===== src/rtl/xor_apuf_pkg.sv =====
// Shared types and helpers for the XOR-APUF evaluation sequencer.
package xor_apuf_pkg;

  localparam int WORD_W = 64;

  typedef enum logic [2:0] {
    ST_IDLE,
    ST_ARM,
    ST_FIRE,
    ST_WAIT,
    ST_REL,
    ST_DONE
  } state_t;

  function automatic int nwords(input int n);
    return n / WORD_W;
  endfunction

endpackage


===== src/rtl/xor_apuf_eval_seq_if.sv =====
// Controller-side and PUF-side signals of the evaluation sequencer.
interface xor_apuf_eval_seq_if #(
  parameter int N = 64,
  parameter int K = 8
);
  logic         chal_en;
  logic         wr_en;
  logic [7:0]   word_id;
  logic [63:0]  data_in;
  logic         start;
  logic [N-1:0] challenge;
  logic         tig_signal;
  logic         puf_resp_ready;
  logic         puf_resp_bit;
  logic [K-1:0] puf_resp_bit_a;
  logic         busy;
  logic         resp_valid;
  logic         resp_bit;
  logic [K-1:0] resp_bits_a;
  logic [7:0]   ones_cnt;
  logic         timeout_err;

  modport master (
    output chal_en, wr_en, word_id, data_in, start,
           puf_resp_ready, puf_resp_bit, puf_resp_bit_a,
    input  challenge, tig_signal, busy, resp_valid, resp_bit,
           resp_bits_a, ones_cnt, timeout_err
  );

  modport slave (
    input  chal_en, wr_en, word_id, data_in, start,
           puf_resp_ready, puf_resp_bit, puf_resp_bit_a,
    output challenge, tig_signal, busy, resp_valid, resp_bit,
           resp_bits_a, ones_cnt, timeout_err
  );
endinterface


===== src/rtl/puf_vote_acc.sv =====
// One-counters for the XOR response (index 0) and each chain, with majority vote.
module puf_vote_acc #(
  parameter int K    = 8,
  parameter int REPS = 11
) (
  input  logic       clk,
  input  logic       rst,
  input  logic       i_clr,
  input  logic       i_inc,
  input  logic [K:0] i_bits,
  output logic [7:0] o_ones_cnt,
  output logic [K:0] o_maj
);
  localparam logic [7:0] HALF = 8'(REPS / 2);

  logic [7:0] w_cnt0;

  generate
    for (genvar gi = 0; gi <= K; gi++) begin : g_cnt
      logic [7:0] r_cnt;
      always_ff @(posedge clk) begin
        if (rst || i_clr) begin
          r_cnt <= '0;
        end else if (i_inc && i_bits[gi]) begin
          r_cnt <= r_cnt + 8'd1;
        end
      end
      assign o_maj[gi] = (r_cnt > HALF);
      if (gi == 0) begin : g_xor
        assign w_cnt0 = r_cnt;
      end
    end
  endgenerate

  assign o_ones_cnt = w_cnt0;
endmodule


===== src/rtl/xor_apuf_eval_seq.sv =====
// Challenge loader and repeated-evaluation sequencer for an N-bit, K-chain XOR-APUF.
module xor_apuf_eval_seq
  import xor_apuf_pkg::*;
#(
  parameter int N       = 64,
  parameter int K       = 8,
  parameter int REPS    = 11,
  parameter int SETTLE  = 4,
  parameter int TIMEOUT = 1024
) (
  input logic                clk,
  input logic                rst,
  xor_apuf_eval_seq_if.slave bus
);
  localparam int NW      = nwords(N);
  localparam int CNT_MAX = (TIMEOUT > SETTLE) ? TIMEOUT : SETTLE;
  localparam int CW      = $clog2(CNT_MAX) + 1;

  state_t        r_state, w_state_next;
  logic [CW-1:0] r_cnt, w_cnt_next;
  logic [7:0]    r_rep, w_rep_next;
  logic          r_wr_d, r_start_d;
  logic          r_tig, r_busy, r_resp_valid, r_resp_bit, r_timeout_err;
  logic [K-1:0]  r_resp_bits_a;
  logic [7:0]    r_ones_cnt;
  logic          w_wr_edge, w_start_edge, w_idle_like, w_start_acc;
  logic          w_capture, w_timeout_hit, w_acc_clr;
  logic [K:0]    w_maj;
  logic [7:0]    w_acc_ones;

  assign w_wr_edge    = bus.wr_en & ~r_wr_d;
  assign w_start_edge = bus.start & ~r_start_d;
  assign w_idle_like  = (r_state == ST_IDLE) || (r_state == ST_DONE);
  assign w_start_acc  = bus.chal_en & w_start_edge & w_idle_like;
  assign w_acc_clr    = w_start_acc | ~bus.chal_en;

  always_comb begin
    w_state_next  = r_state;
    w_cnt_next    = '0;
    w_rep_next    = r_rep;
    w_capture     = 1'b0;
    w_timeout_hit = 1'b0;
    if (!bus.chal_en) begin
      w_state_next = ST_IDLE;
      w_rep_next   = '0;
    end else begin
      unique case (r_state)
        ST_IDLE, ST_DONE: begin
          if (w_start_edge) begin
            w_state_next = ST_ARM;
            w_rep_next   = '0;
          end
        end
        ST_ARM: begin
          if (r_cnt == CW'(SETTLE - 1)) w_state_next = ST_FIRE;
          else                          w_cnt_next   = r_cnt + 1'b1;
        end
        ST_FIRE: w_state_next = ST_WAIT;
        ST_WAIT: begin
          if (bus.puf_resp_ready) begin
            w_capture    = 1'b1;
            w_state_next = ST_REL;
          end else if (r_cnt == CW'(TIMEOUT - 1)) begin
            w_timeout_hit = 1'b1;
            w_state_next  = ST_IDLE;
          end else begin
            w_cnt_next = r_cnt + 1'b1;
          end
        end
        ST_REL: begin
          if (!bus.puf_resp_ready) begin
            if (({1'b0, r_rep} + 9'd1) < 9'(REPS)) begin
              w_rep_next   = r_rep + 8'd1;
              w_state_next = ST_ARM;
            end else begin
              w_state_next = ST_DONE;
            end
          end
        end
        default: w_state_next = ST_IDLE;
      endcase
    end
  end

  always_ff @(posedge clk) begin
    if (rst) begin
      r_state   <= ST_IDLE;
      r_cnt     <= '0;
      r_rep     <= '0;
      r_wr_d    <= 1'b0;
      r_start_d <= 1'b0;
    end else begin
      r_state   <= w_state_next;
      r_cnt     <= w_cnt_next;
      r_rep     <= w_rep_next;
      r_wr_d    <= bus.wr_en;
      r_start_d <= bus.start;
    end
  end

  // Word registers only accept writes between evaluations.
  generate
    for (genvar gi = 0; gi < NW; gi++) begin : g_word
      logic [WORD_W-1:0] r_word;
      always_ff @(posedge clk) begin
        if (rst || !bus.chal_en) begin
          r_word <= '0;
        end else if (w_wr_edge && w_idle_like && (bus.word_id == 8'(gi))) begin
          r_word <= bus.data_in;
        end
      end
      assign bus.challenge[gi*WORD_W +: WORD_W] = r_word;
    end
  endgenerate

  always_ff @(posedge clk) begin
    if (rst) begin
      r_tig         <= 1'b0;
      r_busy        <= 1'b0;
      r_resp_valid  <= 1'b0;
      r_resp_bit    <= 1'b0;
      r_resp_bits_a <= '0;
      r_ones_cnt    <= '0;
      r_timeout_err <= 1'b0;
    end else if (!bus.chal_en) begin
      r_tig         <= 1'b0;
      r_busy        <= 1'b0;
      r_resp_valid  <= 1'b0;
      r_resp_bit    <= 1'b0;
      r_resp_bits_a <= '0;
      r_ones_cnt    <= '0;
    end else begin
      r_tig <= (w_state_next == ST_FIRE) || (w_state_next == ST_WAIT);
      if (w_start_acc) begin
        r_busy        <= 1'b1;
        r_resp_valid  <= 1'b0;
        r_timeout_err <= 1'b0;
        r_resp_bit    <= 1'b0;
        r_resp_bits_a <= '0;
        r_ones_cnt    <= '0;
      end else if (r_state == ST_DONE) begin
        r_busy        <= 1'b0;
        r_resp_valid  <= 1'b1;
        r_resp_bit    <= w_maj[0];
        r_resp_bits_a <= w_maj[K:1];
        r_ones_cnt    <= w_acc_ones;
      end else if (w_timeout_hit) begin
        r_busy        <= 1'b0;
        r_timeout_err <= 1'b1;
      end
    end
  end

  puf_vote_acc #(.K(K), .REPS(REPS)) u_acc (
    .clk        (clk),
    .rst        (rst),
    .i_clr      (w_acc_clr),
    .i_inc      (w_capture),
    .i_bits     ({bus.puf_resp_bit_a, bus.puf_resp_bit}),
    .o_ones_cnt (w_acc_ones),
    .o_maj      (w_maj)
  );

  assign bus.tig_signal  = r_tig;
  assign bus.busy        = r_busy;
  assign bus.resp_valid  = r_resp_valid;
  assign bus.resp_bit    = r_resp_bit;
  assign bus.resp_bits_a = r_resp_bits_a;
  assign bus.ones_cnt    = r_ones_cnt;
  assign bus.timeout_err = r_timeout_err;
endmodule


===== src/flat_wrapper.sv =====
// flat-port wrapper written by rule: the top's interface ports become plain ports
module xor_apuf_eval_seq_flat import xor_apuf_pkg::*;
#(
  parameter int N       = 64,
  parameter int K       = 8,
  parameter int REPS    = 11,
  parameter int SETTLE  = 4,
  parameter int TIMEOUT = 1024
)
  (clk, rst, bus_chal_en, bus_wr_en, bus_word_id, bus_data_in, bus_start, bus_puf_resp_ready, bus_puf_resp_bit, bus_puf_resp_bit_a, bus_challenge, bus_tig_signal, bus_busy, bus_resp_valid, bus_resp_bit, bus_resp_bits_a, bus_ones_cnt, bus_timeout_err);
  xor_apuf_eval_seq_if #(.N(N), .K(K)) bus_i ();
  input logic clk;
  input logic rst;
  input wire logic [$bits(bus_i.chal_en)-1:0] bus_chal_en;
  input wire logic [$bits(bus_i.wr_en)-1:0] bus_wr_en;
  input wire logic [$bits(bus_i.word_id)-1:0] bus_word_id;
  input wire logic [$bits(bus_i.data_in)-1:0] bus_data_in;
  input wire logic [$bits(bus_i.start)-1:0] bus_start;
  input wire logic [$bits(bus_i.puf_resp_ready)-1:0] bus_puf_resp_ready;
  input wire logic [$bits(bus_i.puf_resp_bit)-1:0] bus_puf_resp_bit;
  input wire logic [$bits(bus_i.puf_resp_bit_a)-1:0] bus_puf_resp_bit_a;
  output wire logic [$bits(bus_i.challenge)-1:0] bus_challenge;
  output wire logic [$bits(bus_i.tig_signal)-1:0] bus_tig_signal;
  output wire logic [$bits(bus_i.busy)-1:0] bus_busy;
  output wire logic [$bits(bus_i.resp_valid)-1:0] bus_resp_valid;
  output wire logic [$bits(bus_i.resp_bit)-1:0] bus_resp_bit;
  output wire logic [$bits(bus_i.resp_bits_a)-1:0] bus_resp_bits_a;
  output wire logic [$bits(bus_i.ones_cnt)-1:0] bus_ones_cnt;
  output wire logic [$bits(bus_i.timeout_err)-1:0] bus_timeout_err;
  assign bus_i.chal_en = bus_chal_en;
  assign bus_i.wr_en = bus_wr_en;
  assign bus_i.word_id = bus_word_id;
  assign bus_i.data_in = bus_data_in;
  assign bus_i.start = bus_start;
  assign bus_i.puf_resp_ready = bus_puf_resp_ready;
  assign bus_i.puf_resp_bit = bus_puf_resp_bit;
  assign bus_i.puf_resp_bit_a = bus_puf_resp_bit_a;
  assign bus_challenge = bus_i.challenge;
  assign bus_tig_signal = bus_i.tig_signal;
  assign bus_busy = bus_i.busy;
  assign bus_resp_valid = bus_i.resp_valid;
  assign bus_resp_bit = bus_i.resp_bit;
  assign bus_resp_bits_a = bus_i.resp_bits_a;
  assign bus_ones_cnt = bus_i.ones_cnt;
  assign bus_timeout_err = bus_i.timeout_err;
  xor_apuf_eval_seq #(.N(N), .K(K), .REPS(REPS), .SETTLE(SETTLE), .TIMEOUT(TIMEOUT)) u_core (.clk(clk), .rst(rst), .bus(bus_i));
endmodule

===== config.mk =====
export PLATFORM = ihp-sg13g2
export DESIGN_NAME = xor_apuf_eval_seq_flat
export DESIGN_NICKNAME = d
export VERILOG_FILES = /design/src/rtl/xor_apuf_pkg.sv /design/src/rtl/xor_apuf_eval_seq_if.sv /design/src/rtl/puf_vote_acc.sv /design/src/rtl/xor_apuf_eval_seq.sv /design/src/flat_wrapper.sv
export SDC_FILE = /design/constraint.sdc
export NUM_CORES = 1
export LEC_CHECK = 0
export ABC_AREA = 1
export BUFFER_PORTS_ARGS = -buffer_cell sg13g2_buf_2
export CAP_MARGIN = 20
export CORE_MARGIN = 24
export CORE_UTILIZATION = 25
export CTS_CLUSTER_DIAMETER = 40
export DETAILED_ROUTE_END_ITERATION = 6
export GPL_TIMING_DRIVEN = 0
export SYNTH_ARGS = -nofsm -noshare
export SYNTH_HDL_FRONTEND = slang
export SYNTH_SLANG_ARGS = --single-unit

===== constraint.sdc =====
create_clock -name clk -period 1.6 [get_ports clk]
set_input_delay 0.16 -clock clk [delete_from_list [all_inputs] [get_ports clk]]
set_output_delay 0.16 -clock clk [all_outputs]
set_load 0.05 [all_outputs]

==> results.sh, run 1 <==
export IMPL_setup_viol=0
export IMPL_critical_path_class="flop to flop"
export IMPL_multi_input_area_um2=5020
export IMPL_startpoint_type="flop"
export IMPL_path_cells="nor2_1 > inv_1 > o21ai_1 > buf_2 > nand4_1 > buf_1 > buf_4 > buf_8 > buf_1 > buf_2 > o21ai_1 > a21oi_1"
export IMPL_dp_hpwl_mm=26.2
export IMPL_nNetsFinal=1528
export IMPL_grt_pass1_vias=7612
export IMPL_worst_slew_pin_slew_ns=0.227
export IMPL_ys_ff_latch=181
export IMPL_ys_types=26
export IMPL_drcViolationCount=0
export IMPL_cts_tree="built"
export IMPL_die_area_um2=85600
export IMPL_crit_path_end_kind="flop"
export IMPL_synthesis_area_um2=15000
export IMPL_peakVddDrop_mv=13.6
export IMPL_cp_arrival_ns=1.71
export IMPL_required_ns=1.85
export IMPL_hp_class="primary input to flop"
export IMPL_clock_path_buffers=3
export IMPL_violations="max-fanout violations"
export IMPL_fin_worst_skew_ns=0.00820
export IMPL_rsz0062_at_grt="false"
export IMPL_leakage_nw=2500
export IMPL_cp_max_fo=8
export IMPL_start_util_pct=25.3
export IMPL_grt_util_all_layers_pct=5.44
export IMPL_taps=0
export IMPL_hold_viol_final=0
export IMPL_timing_hold_ws_ns=0.0165
export IMPL_cts_made_buffers=49
export IMPL_whs_path_depth=3
export IMPL_final_common_cell="buf_2"
export IMPL_cts_sinks=181
export IMPL_gr_total_overflow=0
export IMPL_period_share_pct=91.2
export IMPL_clk_pin_slew_ns=0.03
export IMPL_rows=64
export IMPL_drv_cap=0
export IMPL_reg2reg_depth=12
export IMPL_max_stage_delay_ns=0.20
export IMPL_wl_metal2_mm=17.9
export IMPL_ios=172
export IMPL_place_inst=1312
export IMPL_routed_wl_mm=35.4
export IMPL_fin_crit_ns=1.46
export IMPL_antenna_left=0
export IMPL_status="complete, but fails checks"
export IMPL_post_route_cell_area_um2=21000
export IMPL_clk_latency_ns=0.38
export IMPL_grt_max_degree=17
export IMPL_syn_area_per_cell_um2=16.1
export IMPL_h_tree_depth=5
export IMPL_slew_headroom_pct=91.0
export IMPL_wl_metal3_mm=16.5
export IMPL_die_y_um=293
export IMPL_routed_top_layer="Metal5"
export IMPL_drv_slew=0
export IMPL_wl_per_cell_um=24.4
export IMPL_gp_congestion=0.602
export IMPL_first_pass_iters=5
export IMPL_register_area_um2=8870
export IMPL_final_cell_mix="buf_2, tiehi, dfrbpq_1"
export IMPL_slowest_stage="dfrbpq_2"
export IMPL_yosys_warnings=1
export IMPL_num_vias=7450
export IMPL_power_density_nw_per_um2=523
export IMPL_syn_to_final_growth_pct=40.4
export IMPL_viasPerCell=5.14
export IMPL_drtIter0Drc=383
export IMPL_fanout_violations=1
export IMPL_grt_pass1_wl_mm=53.2
export IMPL_root_buffer="buf_8"
export IMPL_nFillCells=3762
export IMPL_post_layout_nonfiller_instances=1450
export IMPL_netlist_instances=926
export IMPL_power_mw=11.0
export IMPL_ys_seq_area_share_pct=59.3
export IMPL_core_um2=59100
export IMPL_antenna_cells=0
export IMPL_clock_fmax_mhz=686
export IMPL_port_buffers=171
export IMPL_wl_metal4_um=974
export IMPL_layout_drive_gt1_share_pct=20.8
export IMPL_die_x_um=293
export IMPL_antenna_found_initial=0
export IMPL_place_area_um2=18100
synthesized netlist by cell type, drive strengths merged:
master / number / area (µm²)
nand2: 83 / 657
nor2: 118 / 885
buf: 36 / 274
nand2b: 4 / 36.3
dfrbpq: 181 / 8870
and4: 3 / 43.5
nor4: 5 / 54.4
inv: 146 / 800
nand4: 12 / 131
nor3: 92 / 900
xnor2: 5 / 72.6
o21ai: 88 / 798
nor2b: 20 / 203
and3: 5 / 63.5
tiehi: 1 / 7.26
nand3: 16 / 145
a21oi: 97 / 880
a22oi: 1 / 10.8
nand3b: 2 / 25.4
and2: 11 / 99.8
layout make-up:
cell class | instances | area share, %
clock buffer | 49 | 7.17
multi-input combinational | 562 | 23.9
clock inverter | 11 | 0.285
tie | 181 | 6.26
timing repair buffer | 285 | 14.9
buffer | 35 | 1.34
inverter | 146 | 3.84
sequential | 181 | 42.3
stage by stage:
step,TNS (ns),util [%],worst slack [ns]
after floorplan,0,-,0.276
after global placement,-3.74,30.1,-0.126
after detailed placement,-26.68,30.6,-0.391
after CTS,0,35.3,0.00512
after global routing,0,35.5,0.0145
final,0,35.5,0.141
critical path: cells and delay by family, from the launching register on:
family | cells | cell delay (ns)
AND/OR/NAND/NOR | 2 | 0.15
flip-flops | 1 | 0.20
buffers and inverters | 7 | 0.65
AO/OA/AOI/OAI | 3 | 0.33
cell families after synthesis:
kind of cell / count (synthesis) / share of synthesized area (%)
buffers and inverters: 182 / 7.18
XOR/XNOR: 5 / 0.485
AND/OR/NAND/NOR: 371 / 21.7
flip-flops: 181 / 59.3
other: 1 / 0.0485
AO/OA/AOI/OAI: 186 / 11.3
layer usage:
metal / track usage, % / vias to the layer above
Metal1: - / 4021
Metal5: 0 / -
Metal2: 12.9 / 3282
Metal3: 9.07 / 141
Metal4: 0.196 / 6
path summary, 6_finish.rpt:
| kind | slack, ns | start | to |
|---|---|---|---|
| min | 0.02 | bus_data_in[35] | u_core.bus.challenge[35] |
| min reg2reg | 0.27 | u_core.r_cnt[0] | u_core.r_cnt[0] |
| max reg2reg | 0.14 | u_core.r_state[0] | u_core.bus.challenge[56] |
| max | 0.14 | u_core.r_state[0] | u_core.bus.challenge[56] |
state kept, by name, summed over array words and instances (netlist names), 3 cells and up:
| register | flops |
|---|---|
| u_core.u_acc.o_ones_cnt | 8 |
| u_core.r_cnt | 11 |
| u_core.r_state | 3 |
| u_core.bus.ones_cnt | 8 |
| u_core.r_rep | 8 |
| u_core.u_acc.g_cnt.r_cnt | 64 |
| u_core.bus.resp_bits_a | 8 |
| u_core.bus.challenge | 64 |
power breakdown:
group	internal, mW	switching [mW]	total (mW)
Clock	2.99	1.45	4.44
Sequential	6.14	0.00469	6.14
Combinational	0.191	0.200	0.391
Total	9.32	1.66	11.0
repair_timing:
item / 4_1_cts / 5_1_grt
hold endpoints to repair: 64 / 0
setup endpoints to repair: 142 / 144
pin swaps: 3 / 9
gates resized for setup: 30 / 24
hold buffers: 67 / 0
setup buffers: 5 / 7
No activity file was read; power rests on OpenSTA's default activity.
==> run 2, diff against run 1 <==
Clock period 1.6 ns to 1.7 ns, I/O delays scaled along.
==> run 2 against run 1 <==
The flow still finishes with violations (max-fanout violations). Maximum frequency is 10% lower. Flip-flop and latch count unchanged. Critical path depth stayed put. Wire length grew 0.83%. First-iteration DRC count shrank 7.3%. Critical endpoint is now u_core.bus.challenge[46]. Largest cell class unchanged.
==> results.sh, run 2 (synthesized netlist as in run 1, its figures left out) <==
export IMPL_syn_to_final_growth_pct=39.0
export IMPL_wl_per_cell_um=24.8
export IMPL_rows=64
export IMPL_cp_top_family="buffers and inverters"
export IMPL_grt_max_degree=17
export IMPL_grt_pass1_wl_mm=52.9
export IMPL_hp_class="primary input to flop"
export IMPL_cp_max_fo=8
export IMPL_power_density_nw_per_um2=497
export IMPL_final_cell_mix="buf_2, tiehi, dfrbpq_1"
export IMPL_fanout_violations=1
export IMPL_setup_viol=0
export IMPL_routed_wl_mm=35.7
export IMPL_dp_hpwl_mm=26.2
export IMPL_worst_slew_pin_slew_ns=0.215
export IMPL_antenna_cells=0
export IMPL_die_y_um=293
export IMPL_fin_util_pct=35.2
export IMPL_cp_arrival_ns=1.86
export IMPL_gr_total_overflow=0
export IMPL_nNetsFinal=1517
export IMPL_wl_metal4_um=975
export IMPL_core_um2=59100
export IMPL_r2r_slack_ns=0.07
export IMPL_first_pass_iters=4
export IMPL_cts_tree="built"
export IMPL_drcViolationCount=0
export IMPL_die_area_um2=85600
export IMPL_taps=0
export IMPL_clock_path_buffers=3
export IMPL_peakVddDrop_mv=14.4
export IMPL_h_tree_depth=5
export IMPL_period_share_pct=95.6
export IMPL_nFillCells=3773
export IMPL_regToRegStartpoint="u_core.r_state[1]"
export IMPL_hold_viol_final=0
export IMPL_startpoint_type="flop"
export IMPL_cts_sinks=181
export IMPL_fin_worst_skew_ns=0.00972
export IMPL_wl_metal2_mm=18.2
export IMPL_cp_num_buf_inv=8
export IMPL_reg2reg_depth=12
export IMPL_wl_metal3_mm=16.5
export IMPL_max_stage_delay_ns=0.20
export IMPL_port_buffers=171
export IMPL_whs_path_depth=3
export IMPL_min_to="u_core.bus.challenge[30]"
export IMPL_pre_cts_ws_ns=-0.291
export IMPL_clk_pin_slew_ns=0.03
export IMPL_root_buffer="buf_8"
export IMPL_drtIter0Drc=355
export IMPL_viasPerCell=5.17
export IMPL_slowest_stage="dfrbpq_2"
export IMPL_crit_top_cell="buf_1"
export IMPL_die_x_um=293
export IMPL_violations="max-fanout violations"
export IMPL_antenna_left=0
export IMPL_critical_path_class="flop to flop"
export IMPL_layout_drive_gt1_share_pct=20.4
export IMPL_slew_headroom_pct=91.4
export IMPL_ios=172
export IMPL_setup_ws_ns=0.0748
export IMPL_cts_made_buffers=49
export IMPL_grt_pass1_vias=7592
export IMPL_drv_slew=0
export IMPL_leakage_nw=2510
export IMPL_clk_latency_ns=0.38
export IMPL_fin_crit_ns=1.63
export IMPL_final_common_cell="buf_2"
export IMPL_r2r_end="u_core.bus.challenge[46]"
export IMPL_status="complete, but fails checks"
export IMPL_gp_congestion=0.602
export IMPL_start_util_pct=25.3
export IMPL_num_vias=7439
export IMPL_grt_util_all_layers_pct=5.40
export IMPL_drv_cap=0
export IMPL_required_ns=1.94
export IMPL_path_cells="inv_1 > nand3_1 > buf_4 > o21ai_1 > buf_2 > nand4_1 > buf_1 > buf_1 > buf_2 > buf_1 > buf_1 > a21oi_1"
export IMPL_antenna_found_initial=0
export IMPL_clock_fmax_mhz=615
export IMPL_holdCritStartpoint="bus_data_in[30]"
export IMPL_crit_path_end_kind="flop"
## run 2: cell count changes in the layout (fill, tap and decap cells not counted), sizes merged
cell and change:
dlygate4sd3 -5, buf -6
## run 2: per-layer routing
layer | share of wire, % | global-route usage [%] | vias up
Metal3 | 46 | 9.03 | 145
Metal1 | - | - | 3997
Metal5 | 0.10 | 0 | -
Metal2 | 51 | 12.7 | 3291
Metal4 | 2.7 | 0.186 | 6
## run 2: worst max path at each step
stage / from / endpoint / slack (ns) / depth (start not counted)
2_1_floorplan: u_core.r_state[2] / u_core.u_acc.g_cnt[5].r_cnt[6] / 0.38 / 10
3_3_place_gp: u_core.r_state[2] / u_core.u_acc.g_cnt[5].r_cnt[6] / -0.03 / 10
3_5_place_dp: u_core.r_state[1] / u_core.u_acc.g_cnt[6].r_cnt[3] / -0.29 / 13
4_1_cts: u_core.r_state[1] / u_core.u_acc.g_cnt[6].r_cnt[3] / 0.002 / 13
5_1_grt: u_core.r_state[1] / u_core.bus.challenge[42] / -0.04 / 12
6_report: u_core.r_state[1] / u_core.bus.challenge[46] / 0.07 / 12
## run 2: repair_timing
action,CTS,global route
endpoints found under the hold margin,57,3
endpoints found under the setup margin,127,118
setup buffers,3,2
hold buffers,59,3
pin swaps,1,5
resized for setup,14,22
## run 2: layout make-up
cell class	instances	area, µm²	share of cell area (%)
sequential	181	8870	42.7
multi-input combinational	562	5020	24.1
timing repair buffer	273	2940	14.1
clock buffer	49	1500	7.24
tie	181	1310	6.32
inverter	146	804	3.87
buffer	36	281	1.35
clock inverter	11	59.9	0.288
## run 2: power breakdown
group,internal [mW],switching (mW)
Sequential,5.78,0.00435
Clock,2.81,1.39
Combinational,0.168,0.188
## run 2: stage by stage
stage / TNS (ns) / instance area [µm²] / hold slack [ns] / cells / total power [mW]
2_1_floorplan: 0 / 16300 / 0.223 / 1106 / 5.95
3_3_place_gp: -0.0565 / 17800 / 0.257 / 1277 / 6.06
3_5_place_dp: -13.67 / 18100 / 0.263 / 1312 / 6.08
4_1_cts: 0 / 20700 / 0.000281 / 1434 / 10.4
5_1_grt: -0.0656 / 20800 / 0.000237 / 1439 / 10.6
6_report: 0 / 20800 / 0.0230 / 1439 / 10.3
## run 2: worst register-to-register path, stage by stage, from the launching register on
cell and delay, ns:
dfrbpq_2 0.20, inv_1 0.05, nand3_1 0.08, buf_4 0.12
o21ai_1 0.07, buf_2 0.12, nand4_1 0.09, buf_1 0.11
buf_1 0.10, buf_2 0.14, buf_1 0.10, buf_1 0.16
a21oi_1 0.16
